File: config.mk
export PLATFORM = asap7
export DESIGN_NAME = debounce_edge_gen
export DESIGN_NICKNAME = d
export VERILOG_FILES = /design/src/rtl/debounce_edge_gen.sv
export SDC_FILE = /design/constraint.sdc
export NUM_CORES = 1
export LEC_CHECK = 0
export BUFFER_PORTS_ARGS = -buffer_cell BUFx2_ASAP7_75t_R
export CAP_MARGIN = 20
export CORE_MARGIN = 0.5
export CORE_UTILIZATION = 35
export CORNER = TC
export DETAILED_ROUTE_END_ITERATION = 10
export PLACE_DENSITY = 0.58
export SLEW_MARGIN = 10
export SYNTH_ARGS = -nofsm -noshare
export SYNTH_HDL_FRONTEND = slang
export SYNTH_SLANG_ARGS = --single-unit
File: constraint.sdc
# times in ps, capacitances in fF
create_clock -name clk -period 420 [get_ports clk]
set_clock_uncertainty 20 [all_clocks]
set_input_delay 42 -clock clk [delete_from_list [all_inputs] [get_ports clk]]
set_output_delay 42 -clock clk [all_outputs]
set_load 1 [all_outputs]
File: src/rtl/debounce_edge_gen.sv
// -----------------------------------------------------------------------------
// debounce_edge_gen
//
// Conditions a raw, asynchronous, bouncing switch or button signal for the
// D flip-flop stages downstream. The raw input goes through a synchronizer
// chain and is then debounced. A new level is accepted only after it has been
// seen for STABLE_CNT consecutive synchronized samples. The block delivers a
// clean level plus one-cycle rise and fall pulses.
//
// All outputs are registered on posedge clk, except busy. busy is a decode of
// the state register, so it is also free of input glitches. A consumer that
// samples on negedge therefore sees stable values.
//
// Parameters
//   SYNC_STAGES  number of synchronizer flops on din_raw (2..4)
//   STABLE_CNT   consecutive samples of the new value needed to accept it
//                (2..2**CNT_W-1)
//   CNT_W        stability counter width
//
// Ports
//   clk      clock, all state updates on its rising edge
//   rst      synchronous, active-high reset
//   din_raw  raw asynchronous switch input
//   dout     debounced level
//   rise     one-cycle pulse when dout goes 0->1
//   fall     one-cycle pulse when dout goes 1->0
//   busy     high while a candidate transition is being qualified
//   state_o  current FSM state
// -----------------------------------------------------------------------------
module debounce_edge_gen #(
   parameter int SYNC_STAGES = 2,
   parameter int STABLE_CNT  = 4,
   parameter int CNT_W       = 4
) (
   input  logic       clk,
   input  logic       rst,
   input  logic       din_raw,
   output logic       dout,
   output logic       rise,
   output logic       fall,
   output logic       busy,
   output logic [1:0] state_o
);

   typedef enum logic [1:0] {
      IDLE_LOW  = 2'b00,
      CHK_HIGH  = 2'b01,
      IDLE_HIGH = 2'b11,
      CHK_LOW   = 2'b10
   } state_t;

   // Counter value on the edge that completes a qualification.
   localparam logic [CNT_W-1:0] CNT_LAST = CNT_W'(STABLE_CNT - 1);

   // ------------------------------------------------------------------
   // Synchronizer chain. Only its last stage is visible to the FSM.
   // ------------------------------------------------------------------
   logic [SYNC_STAGES-1:0] sync_reg;
   logic [SYNC_STAGES-1:0] sync_next;
   logic                   s;

   assign sync_next[0] = din_raw;

   genvar gi;
   generate
      for (gi = 1; gi < SYNC_STAGES; gi++) begin : g_sync
         assign sync_next[gi] = sync_reg[gi-1];
      end
   endgenerate

   always_ff @(posedge clk) begin
      if (rst) begin
         sync_reg <= '0;
      end else begin
         sync_reg <= sync_next;
      end
   end

   assign s = sync_reg[SYNC_STAGES-1];

   // ------------------------------------------------------------------
   // Debounce FSM
   // ------------------------------------------------------------------
   state_t           state_reg, state_next;
   logic [CNT_W-1:0] cnt_reg,   cnt_next;
   logic             dout_reg,  dout_next;
   logic             rise_reg,  rise_next;
   logic             fall_reg,  fall_next;

   // State register. The registered outputs live here as well.
   always_ff @(posedge clk) begin
      if (rst) begin
         state_reg <= IDLE_LOW;
         cnt_reg   <= '0;
         dout_reg  <= 1'b0;
         rise_reg  <= 1'b0;
         fall_reg  <= 1'b0;
      end else begin
         state_reg <= state_next;
         cnt_reg   <= cnt_next;
         dout_reg  <= dout_next;
         rise_reg  <= rise_next;
         fall_reg  <= fall_next;
      end
   end

   // Next-state and counter logic. The counter only runs in the CHK states.
   // It leaves those states on the edge where it equals CNT_LAST, so it can
   // neither exceed that value nor wrap.
   always_comb begin
      state_next = state_reg;
      cnt_next   = '0;
      unique case (state_reg)
         IDLE_LOW: begin
            if (s) begin
               state_next = CHK_HIGH;
               cnt_next   = CNT_W'(1);
            end
         end
         CHK_HIGH: begin
            if (!s) begin
               state_next = IDLE_LOW;
            end else if (cnt_reg == CNT_LAST) begin
               state_next = IDLE_HIGH;
            end else begin
               cnt_next = cnt_reg + CNT_W'(1);
            end
         end
         IDLE_HIGH: begin
            if (!s) begin
               state_next = CHK_LOW;
               cnt_next   = CNT_W'(1);
            end
         end
         CHK_LOW: begin
            if (s) begin
               state_next = IDLE_HIGH;
            end else if (cnt_reg == CNT_LAST) begin
               state_next = IDLE_LOW;
            end else begin
               cnt_next = cnt_reg + CNT_W'(1);
            end
         end
         default: begin
            state_next = IDLE_LOW;
         end
      endcase
   end

   // Output logic. The pulses default low and are raised only on the edge
   // that completes a qualification, so each pulse lasts exactly one cycle.
   // Rise and fall come from different states, so they are never high together.
   always_comb begin
      dout_next = dout_reg;
      rise_next = 1'b0;
      fall_next = 1'b0;
      unique case (state_reg)
         CHK_HIGH: begin
            if (s && cnt_reg == CNT_LAST) begin
               dout_next = 1'b1;
               rise_next = 1'b1;
            end
         end
         CHK_LOW: begin
            if (!s && cnt_reg == CNT_LAST) begin
               dout_next = 1'b0;
               fall_next = 1'b1;
            end
         end
         default: begin
         end
      endcase
   end

   assign busy    = (state_reg == CHK_HIGH) || (state_reg == CHK_LOW);
   assign dout    = dout_reg;
   assign rise    = rise_reg;
   assign fall    = fall_reg;
   assign state_o = state_reg;

endmodule

-- Word level (Yosys, flattened, before mapping)
Index checks and enable logic that the tools add are counted.
W data, S select, Z words.
- register bits: 11
- output and inout bits: 6
- input port bits: 3
- equality and inequality tests: 10
- add/sub/neg operators: 1
- muxes and demuxes: 18
- bitwise gates (word level): 2
- reductions and logical operators: 10
- operator list (kind ; count):
    $pmux W4 S4 ; 1
    $mux W2 ; 6
    $mux W4 ; 3
    $ne A2 B2 Y1 const B ; 4
    $pmux W2 S4 ; 1
    $mux W1 ; 6
    $ne A3 B3 Y1 const B ; 2
    $add A4 B1 Y4 const B ; 1
    $eq A2 B2 Y1 const B ; 2
    $eq A4 B2 Y1 const B ; 1
    $reduce_and A4 Y1 ; 1
    $reduce_or A2 Y1 ; 2
    $reduce_and A3 Y1 ; 1
    $eq A2 B1 Y1 const B ; 1
    $logic_and A1 B1 Y1 ; 2
    $logic_not A2 Y1 ; 1
    $not A1 Y1 ; 2
    $pmux W1 S2 ; 1
    $reduce_bool A2 Y1 ; 1
    $logic_not A1 Y1 ; 1
    $logic_or A1 B1 Y1 ; 1

-- Depth between registers and ports, before layout
Gate-level depths: netlist (run 1).
- depth after elaboration: 4
- mapped depth: 3
- gate-level depth less buffers: 3

-- Least setup slack after synthesis (run 1)
OpenSTA, ideal clock, no wires.
- kind: register to register
- start: register cnt_reg[0]
- end: register dout_reg (netlist: dout)
- arrival time: 177.8 ps
- stages on the path, launching flop included: 4
- path buffers: 0
- required time: 393.2 ps
- period minus slack after synthesis: 204.5 ps
- setup slack: 215.5 ps
- cell sequence: DFFHQNx1 > OR2x2 > OR5x1 > OA211x2
- longest elaborated chain between the ends: 4
- elaborated cells on any way between the ends: 6
- classes of those cells: eq/ne (3); reduce/logical (3)
- ends and longest elaborated chain (item ; RTL line ; text):
    from (decl) ; 85 ; logic [CNT_W-1:0] cnt_reg, cnt_next;
    from (signal assigned) ; 100 ; cnt_reg <= cnt_next;
    $eq A4 B2 Y1 * ; 159, 165 ;
    $logic_and A1 B1 Y1 (on tied branches) ; 165, 159 ;
    $ne A2 B2 Y1 (no source line) ; -- ;
    $reduce_and A3 Y1 (no source line) * ; -- ;
    to (signal assigned) ; 101 ; dout_reg <= dout_next;
    to (decl) ; 86 ; logic dout_reg, dout_next;
Mark *: on every way between the ends. The rest lies on a longest branch, timed or not.
A chain may end at the register's enable or synchronous reset.

-- Worst setup path after layout (run 1)
- start: register state_reg[1] (netlist: state_o[1])
- end: output busy
- longest elaborated chain between the ends: 2
- elaborated cells on any way between the ends: 3
- classes of those cells: eq/ne (2); reduce/logical (1)
- ends and longest elaborated chain (item ; RTL line ; text):
    from (decl) ; 84 ; state_t state_reg, state_next;
    from (signal assigned) ; 99 ; state_reg <= state_next;
    $eq A2 B1 Y1 / $eq A2 B2 Y1 (equally long branches) ; 175 ; assign busy = (state_reg == CHK_HIGH) || (state_reg == CHK_LOW);
    $logic_or A1 B1 Y1 * ; 175 ;
    to (decl) ; 41 ; output logic busy,
Marks and branches as above.

==> results.yml, run 1 <==
outcome:
  outcome: "completed"
logic_synthesis:
  netlist_area_sq_um: 7.04
  synth_flop_cell: "DFFHQNx1"
  syn_inst: 50
  ys_ff_latch: 11
  ys_seq_area_frac: 0.455
  async_reset_ff_frac: 0
  synth_top_area_share: 0.455
  avgSynthCellArea_sq_um: 0.141
  yosysTopAreaCell: "DFFHQNx1"
  yosysWarnings: 1
  ys_types: 17
  netlist_top_cells_area: "DFFHQNx1, OA211x2, NOR2x1"
  synth_nets: 53
critical_path:
  criticalPathCategory: "reg -> out"
  end_kind: "primary output"
  path_max_fanout: 6
  r2r_cells: 3
  start_kind: "flip-flop"
  critPathMaxStageDelay_ps: 72
  rrSetupSlack_ps: 207
  arrival_ps: 171
  r2r_start: "cnt_reg[0]"
  required_ps: 358
  r2r-end: "dout"
  crit_slowest_cell: "DFFHQNx1"
  crit_chain: "XOR2x2 -> BUFx2"
layout:
  largest_reg_flops: 4
  nets: 68
  fillCellCount: 113
  finalInstanceArea_sq_um: 9.00
  layout_common_cells: "BUFx2, DFFHQNx1, INVx1, NOR2x1, OA211x2"
  final_common_cell: "BUFx2"
  synthToLayoutAreaGrowth_pct: 27.7
  seq_area_sq_um: 3.21
  multi_input_area_sq_um: 3.46
  instances_no_fill: 96
  drive_gt1_frac: 0.516
  final_util: 0.470
  diodes: 0
route:
  m3_length_microns: 45
  ant_nets: 0
  via_per_inst: 4.79
  vias: 460
  m4_wirelength_microns: 8
  wl_per_cell_microns: 1.00
  drt_first_pass_iters: 2
  wl_microns: 96
  drc: 0
  drtIter0Drc: 2
  wl_m2_microns: 39
floorplan:
  rows: 16
  die_w_microns: 5.49
  pin_count: 9
  coreArea_sq_um: 19.1
  dieArea_sq_um: 30.1
  die_height_microns: 5.49
  start_util: 0.368
min_path:
  hp-class: "in -> reg"
  whs_endpoint: "state_o[0]"
  worstHoldStart: "rst"
  hold_depth: 3
placed_design:
  portBuffers: 8
  dp.cells: 90
  hpwl_microns: 74.3
  gp_congestion: 0.477
  placed_area_sq_um: 8.56
timing:
  slew_viol_final: 0
  layout_worst_path_cycle_share: 0.556
  fin_crit_ps: 233
  rsz0062_at_grt: "no"
  finalHoldViolCount: 0
  finalSetupTns_ps: 0
  max-slew-margin-rel: 0.810
  hold_slack_ps: 8.07
  setup_viol: 0
  worst_pin_slew_ps: 60.7
  fmax_ghz: 4.28
power:
  ir_worst_vdd_mv: 1.53
  p_leak_nw: 7.89
  p_per_area_mw_per_mm2: 5990
clock_tree:
  cts_setup_buffers: 0
  cts_tree: "done"
  cts.sinks: 11
  numCtsBuffers: 3
  clkTransAtPathRegs_ps: 20
  insertion_delay_ps: 40
  root_buffer: "BUFx2"
  clockBufferDepth: 2
  htreeDepth: 1
global_routing:
  grt_usage: 0.0491
  grt_pass1_wl_microns: 167
  grt_pass1_vias: 429
  grt_max_degree: 10
  globalRouteOverflowTotal: 0
flow_run:
  maxCapViolCount: 0
critical path, delay by kind of cell (launching register included):
kind / cells / cell delay, ps
DFF: 1 / 72
xor gates and xnor gates: 1 / 42
buffers and inverters: 1 / 18
per-stage QoR:
stage               setup WS (ps)  power (W)
detailed placement            210  0.0000351
global placement              212  0.0000351
floorplan                     215  0.0000343
CTS                           185  0.0000546
finish                        187  0.0000539
global route                  179  0.0000557
worst max-delay path by stage:
stage                     startpoint    to  slack, ps  depth (start not counted)
after floorplan           cnt_reg[0]  dout        215                          3
after global placement    cnt_reg[0]  dout        212                          3
after detailed placement  cnt_reg[0]  dout        210                          3
after CTS                 state_o[1]  busy        185                          2
after global routing      state_o[1]  busy        179                          2
final                     state_o[1]  busy        187                          2
power breakdown:
group          leakage (nW)   total [W]  switching [W]  internal, W
registers              2.42   0.0000318    0.000000495    0.0000313
logic                  5.19  0.00000243     0.00000108   0.00000134
clock network         0.273   0.0000197      0.0000101   0.00000964
total                  7.89   0.0000539      0.0000117    0.0000422
layer usage:
metal,global-route usage,share of wire,vias up
M3,0.0905,0.47,22
M2,0.0985,0.41,232
M6,0,0,0
M5,0.0293,0.031,0
M1,-,-,198
M7,0,0,-
M4,0.0253,0.083,8
cell type report:
type	count	area share
Clock buffer	4	0.0324
Inverter	8	0.0421
Multi-Input combinational cell	31	0.384
Sequential cell	11	0.357
Tap cell	32	0.104
Timing Repair Buffer	10	0.0810
Yosys cell counts, types with 2 or more instances:
| cell | number |
|---|---|
| AND3x1 | 4 |
| AND2x2 | 2 |
| OA21x2 | 4 |
| XOR2x2 | 2 |
| DFFHQNx1 | 11 |
| INVx1 | 6 |
| NOR2x1 | 6 |
| INVx2 | 2 |
| OA211x2 | 5 |
what timing repair did:
action / in CTS / in global routing
gates resized for setup: 0 / 0
endpoints found under the hold margin: 3 / 0
endpoints found under the setup margin: 0 / 0
hold buffers: 2 / 0
logic make-up (layout without fill, tap and decap cells):
group	after synthesis	count (layout)	share of synthesized area
XOR/XNOR	3	3	0.0683
AND/OR/NAND/NOR	17	17	0.217
flip-flops	11	11	0.455
AO/OA/AOI/OAI	11	11	0.205
buffers and inverters	8	22	0.0538
(Power assumes the default switching activity.)
==> inputs of run 2 (changes only) <==
--- a/config.mk
+++ b/config.mk
@@ -5,13 +5,14 @@
 export SDC_FILE = /design/constraint.sdc
 export NUM_CORES = 1
 export LEC_CHECK = 0
+export ABC_AREA = 1
 export BUFFER_PORTS_ARGS = -buffer_cell BUFx2_ASAP7_75t_R
 export CAP_MARGIN = 20
 export CORE_MARGIN = 0.5
 export CORE_UTILIZATION = 35
 export CORNER = TC
 export DETAILED_ROUTE_END_ITERATION = 10
-export PLACE_DENSITY = 0.58
+export PLACE_DENSITY = 0.59
 export SLEW_MARGIN = 10
 export SYNTH_ARGS = -nofsm -noshare
 export SYNTH_HDL_FRONTEND = slang
==> constraint.sdc (replaced) <==
# times in ps, capacitances in fF
create_clock -name clk -period 190 [get_ports clk]
set_clock_uncertainty 20 [all_clocks]
set_input_delay 19 -clock clk [delete_from_list [all_inputs] [get_ports clk]]
set_output_delay 19 -clock clk [all_outputs]
set_load 1 [all_outputs]
==> run 2 against run 1 <==
The flow now finishes with violations (negative setup slack). Die area grew 19%. Wire length is 29% higher. Design area is 33% higher. Clock-buffer cell count unchanged. Global-route usage up 0.45 points. Area after synthesis increased by 24%. Largest power group unchanged.
==> results.yml, run 2 <==
route:
  m3_length_microns: 59
  ant_nets: 0
  drtIter0Drc: 0
  wl_per_cell_microns: 0.976
  via_per_inst: 4.61
  wl_microns: 124
  drt_first_pass_iters: 1
  drc: 0
  wl_m2_microns: 54
  m4_wirelength_microns: 5
  vias: 586
logic_synthesis:
  synth-xor-area-share: 0.0369
  synth_flop_cell: "DFFHQNx1"
  netlist_top_cells_area: "DFFHQNx1, NOR2x1, OAI21x1"
  synth_nets: 68
  synth_most_common_cell: "DFFHQNx1"
  synth_common_cells: "DFFHQNx1, NOR2x1, INVx1"
  yosysWarnings: 1
  synth_compound_gate_area_share: 0.137
  netlist_area_sq_um: 8.70
  synth_top_area_share: 0.369
  async_reset_ff_frac: 0
  synthAdderAreaFrac: 0
  ys_ff_latch: 11
  syn_inst: 65
  avgSynthCellArea_sq_um: 0.134
  synth-simple-area-share: 0.330
  yosysTopAreaCell: "DFFHQNx1"
  ys_seq_area_frac: 0.369
  synth_comb_area_leader: "simple AND/OR/NAND/NOR gates"
  ys_types: 19
critical_path:
  crit_path_end: "busy"
  critPathBufInv: 2
  rrSetupSlack_ps: -3
  r2r-end: "cnt_reg[3]"
  start_kind: "flip-flop"
  crit_slowest_cell: "DFFHQNx1"
  crit_top_cell: "BUFx3"
  path_max_fanout: 2
  path_delay_family: "flip-flops"
  r2r_start: "sync_reg[1]"
  startpoint: "state_o[1]"
  required_ps: 151
  criticalPathCategory: "reg -> out"
  path_depth: 3
  end_kind: "primary output"
  crit_chain: "BUFx3 -> XOR2x2 -> BUFx3"
  critPathMaxStageDelay_ps: 55
  r2r_cells: 4
  arrival_ps: 167
floorplan:
  die_height_microns: 5.99
  rows: 18
  die_w_microns: 5.99
  dieArea_sq_um: 35.8
  coreArea_sq_um: 23.9
  start_util: 0.364
  pin_count: 9
layout:
  multi_input_area_sq_um: 4.39
  layout_common_cells: "BUFx2, BUFx3, DFFHQNx1, NOR2x1, INVx1"
  drive_gt1_frac: 0.473
  final_util: 0.500
  finalInstanceArea_sq_um: 11.9
  synthToLayoutAreaGrowth_pct: 37.2
  nets: 95
  final_common_cell: "BUFx2"
  largest_reg_flops: 4
  fillCellCount: 127
  seq_area_sq_um: 3.21
  diodes: 0
global_routing:
  grt_usage: 0.0536
  grt_pass1_vias: 556
  globalRouteOverflowTotal: 0
  grt_max_degree: 7
  grt_pass1_wl_microns: 227
clock_tree:
  cts.sinks: 11
  clkTransAtPathRegs_ps: 21
  numCtsBuffers: 3
  insertion_delay_ps: 40
  root_buffer: "BUFx2"
  htreeDepth: 1
  clockBufferDepth: 2
  cts_tree: "done"
timing:
  fmax_ghz: 4.86
  rsz0062_at_grt: "yes"
  max-slew-margin-rel: 0.786
  finalHoldViolCount: 0
  setup_ws_ps: -15.6
  fin_crit_ps: 206
  hold_slack_ps: 3.14
  finalSetupTns_ps: -31.0
  layout_worst_path_cycle_share: 1.08
  worst_pin_slew_ps: 68.4
  setup_viol: 3
  slew_viol_final: 0
placed_design:
  hpwl_microns: 93.5
  gp_congestion: 0.484
  portBuffers: 8
  pre_cts_slack_ps: -2.86
  placed_area_sq_um: 10.5
min_path:
  hp-class: "in -> reg"
power:
  ir_worst_vdd_mv: 3.50
  p_per_area_mw_per_mm2: 10400
  p_leak_nw: 12.4
outcome:
  outcome: "finished, violations left"
  violations: "negative setup slack"
flow_run:
  maxCapViolCount: 0
## run 2: how the worst min path moves through the flow
| stage | startpoint | cells past startpoint | to |
|---|---|---|---|
| finish | rst | 4 | cnt_reg[0] |
| global route | rst | 4 | cnt_reg[0] |
| CTS | rst | 4 | cnt_reg[0] |
| detailed placement | din_raw | 2 | sync_reg[0] |
| global placement | rst | 2 | sync_reg[1] |
| floorplan | rst | 1 | state_o[0] |
## run 2: layer usage
| metal | GRT usage | share of wire | vias to the layer above |
|---|---|---|---|
| M1 | - | - | 248 |
| M2 | 0.120 | 0.44 | 311 |
| M3 | 0.0962 | 0.48 | 18 |
| M4 | 0.0194 | 0.040 | 9 |
| M5 | 0.0299 | 0.040 | 0 |
| M6 | 0 | 0 | 0 |
| M7 | 0 | 0 | - |
## run 2: final cells by class
type                       instances  area share
clock buffer                       4      0.0244
inverter                          12      0.0562
multi-input combinational         39       0.368
sequential                        11       0.269
tap                               36      0.0879
timing repair buffer              25       0.195
## run 2: cells by family (layout without fill, tap and decap cells)
kind of cell / after synthesis / count (layout)
simple gates: 26 / 26
buf+inv: 15 / 41
flops: 11 / 11
xor+xnor: 2 / 2
compound gates: 11 / 11
## run 2: where the power goes
group / total, W / internal (W) / switching, W
sequential: 0.0000701 / 0.0000691 / 0.00000105
combinational: 0.0000104 / 0.00000566 / 0.00000473
clock: 0.0000439 / 0.0000213 / 0.0000226
## run 2: stage by stage
stage / total power, W / cells
after global placement: 0.0000804 / 112
final: 0.000124 / 127
after floorplan: 0.0000783 / 65
after global routing: 0.000128 / 127
after CTS: 0.000125 / 126
after detailed placement: 0.0000804 / 112
## run 2: repair_timing
| action | in CTS | in global routing |
|---|---|---|
| setup endpoints to repair | 5 | 8 |
| pin swaps | 1 | 3 |
| setup buffers | 6 | 1 |
| gates resized for setup | 3 | 1 |
| hold endpoints to repair | 5 | 0 |
| hold buffers | 4 | 0 |
## run 2: worst reg2reg max path, stage delays in order, from the launching register on
cell and delay [ps]:
DFFHQNx1 79, INVx2 25, NOR3x1 21, OAI21x1 25, NOR2x1 18
==> inputs of run 3 (changes only) <==
--- a/config.mk
+++ b/config.mk
@@ -5,7 +5,6 @@
 export SDC_FILE = /design/constraint.sdc
 export NUM_CORES = 1
 export LEC_CHECK = 0
-export ABC_AREA = 1
 export BUFFER_PORTS_ARGS = -buffer_cell BUFx2_ASAP7_75t_R
 export CAP_MARGIN = 20
 export CORE_MARGIN = 0.5
@@ -13,7 +12,6 @@
 export CORNER = TC
 export DETAILED_ROUTE_END_ITERATION = 10
 export PLACE_DENSITY = 0.59
-export SLEW_MARGIN = 10
 export SYNTH_ARGS = -nofsm -noshare
 export SYNTH_HDL_FRONTEND = slang
 export SYNTH_SLANG_ARGS = --single-unit
==> run 3 against run 2 <==
The run still ends with negative setup slack unresolved. Worst hold slack improved by 6.5 ps. First-iteration DRC count up 2. Sequential share of layout area up 1.8 points. Cell count fell by 7.9%. Clock power about the same. Worst setup slack got worse by 0.80 ps. Utilization up 8.5 points. Design area decreased by 6.2%. Via count decreased by 4.1%. Clock-buffer cell count did not move.
==> results.yml, run 3 (synthesized netlist as in run 1, its figures left out) <==
outcome:
  outcome: "finished, violations left"
  violations: "negative setup slack"
route:
  wl_per_cell_microns: 1.03
  drt_first_pass_iters: 2
  wl_microns: 120
  m4_wirelength_microns: 7
  drtIter0Drc: 2
  wl_m2_microns: 46
  via_per_inst: 4.80
  ant_nets: 0
  vias: 562
  m3_length_microns: 60
  drc: 0
critical_path:
  crit_top_cell: "BUFx3"
  start_kind: "flip-flop"
  end_kind: "primary output"
  path_max_fanout: 2
  crit_chain: "BUFx3 -> XOR2x2 -> BUFx3"
  r2r_start: "state_o[0]"
  critPathMaxStageDelay_ps: 56
  arrival_ps: 167
  startpoint: "state_o[1]"
  required_ps: 151
  criticalPathCategory: "reg -> out"
  crit_slowest_cell: "DFFHQNx1"
timing:
  finalHoldViolCount: 0
  fmax_ghz: 4.84
  rsz0062_at_grt: "yes"
  fin_crit_ps: 206
  worst_pin_slew_ps: 45.5
  finalSetupTns_ps: -74.5
  slew_viol_final: 0
  setup_viol: 7
  setup_ws_ps: -16.4
  layout_worst_path_cycle_share: 1.09
  max-slew-margin-rel: 0.858
global_routing:
  grt_pass1_wl_microns: 193
  grt_pass1_vias: 532
  grt_usage: 0.0556
  globalRouteOverflowTotal: 0
  grt_max_degree: 7
floorplan:
  start_util: 0.368
  pin_count: 9
  die_w_microns: 5.49
  die_height_microns: 5.49
  dieArea_sq_um: 30.1
  rows: 16
  coreArea_sq_um: 19.1
clock_tree:
  clkTransAtPathRegs_ps: 21
  root_buffer: "BUFx2"
  cts.sinks: 11
  clockBufferDepth: 2
  insertion_delay_ps: 40
  htreeDepth: 1
  cts_tree: "done"
  numCtsBuffers: 3
layout:
  instances_no_fill: 117
  drive_gt1_frac: 0.647
  final_util: 0.585
  layout_common_cells: "BUFx2, BUFx3, DFFHQNx1, INVx1, NOR2x1"
  largest_reg_flops: 4
  synthToLayoutAreaGrowth_pct: 59.0
  diodes: 0
  nets: 89
flow_run:
  maxCapViolCount: 0
placed_design:
  pre_cts_slack_ps: -12.7
  hpwl_microns: 85.6
  dp.cells: 102
  portBuffers: 8
  gp_congestion: 0.477
min_path:
  worstHoldStart: "din_raw"
  hp-class: "in -> reg"
power:
  total_power_w: 0.000124
  p_leak_nw: 12.8
  ir_worst_vdd_mv: 3.09
  p_per_area_mw_per_mm2: 11100
==> run 3: final cells by class <==
cell class | count | area [sq um]
tap | 32 | 0.933
inverter | 8 | 0.394
sequential | 11 | 3.21
clock buffer | 4 | 0.292
multi-input combinational | 31 | 3.53
timing repair buffer | 31 | 2.84
fill | 102 | 7.93
==> run 3: timing repair <==
action / CTS / global route
hold buffers: 5 / 1
endpoints found under the hold margin: 5 / 1
setup endpoints to repair: 8 / 11
setup buffers: 5 / 0
pin swaps: 3 / 3
gates resized for setup: 9 / 2
==> run 3: through the flow <==
step	area, sq um	hold slack (ps)
5_1_grt	11.2	7.54
4_1_cts	11.1	0.186
6_report	11.2	9.60
3_5_place_dp	9.61	15.3
2_1_floorplan	7.04	-5.50
3_3_place_gp	9.61	14.9
==> run 3: power by group <==
group          switching (W)  internal [W]   total [W]
sequential       0.000000781     0.0000691   0.0000698
clock              0.0000229     0.0000213   0.0000442
combinational     0.00000366    0.00000631  0.00000999
==> run 3: final timing paths <==
check / endpoint / slack [ps] / cells after the start
max: busy / -16 / 3
min: sync_reg[0] / 10 / 4
max reg2reg: cnt_reg[0] / -11 / 6
min reg2reg: sync_reg[1] / 29 / 1
==> run 3: routing by layer <==
metal,GRT usage,part of all wire
M4,0.0194,0.058
M2,0.118,0.38
M3,0.0997,0.50
M7,0,0
M5,0.0401,0.042
M6,0,0
==> run 3: critical path, delay by kind of cell, from the launching register on <==
kind / cells / cell delay [ps]
buffers and inverters: 2 / 40
flip-flops: 1 / 56
XOR/XNOR: 1 / 31
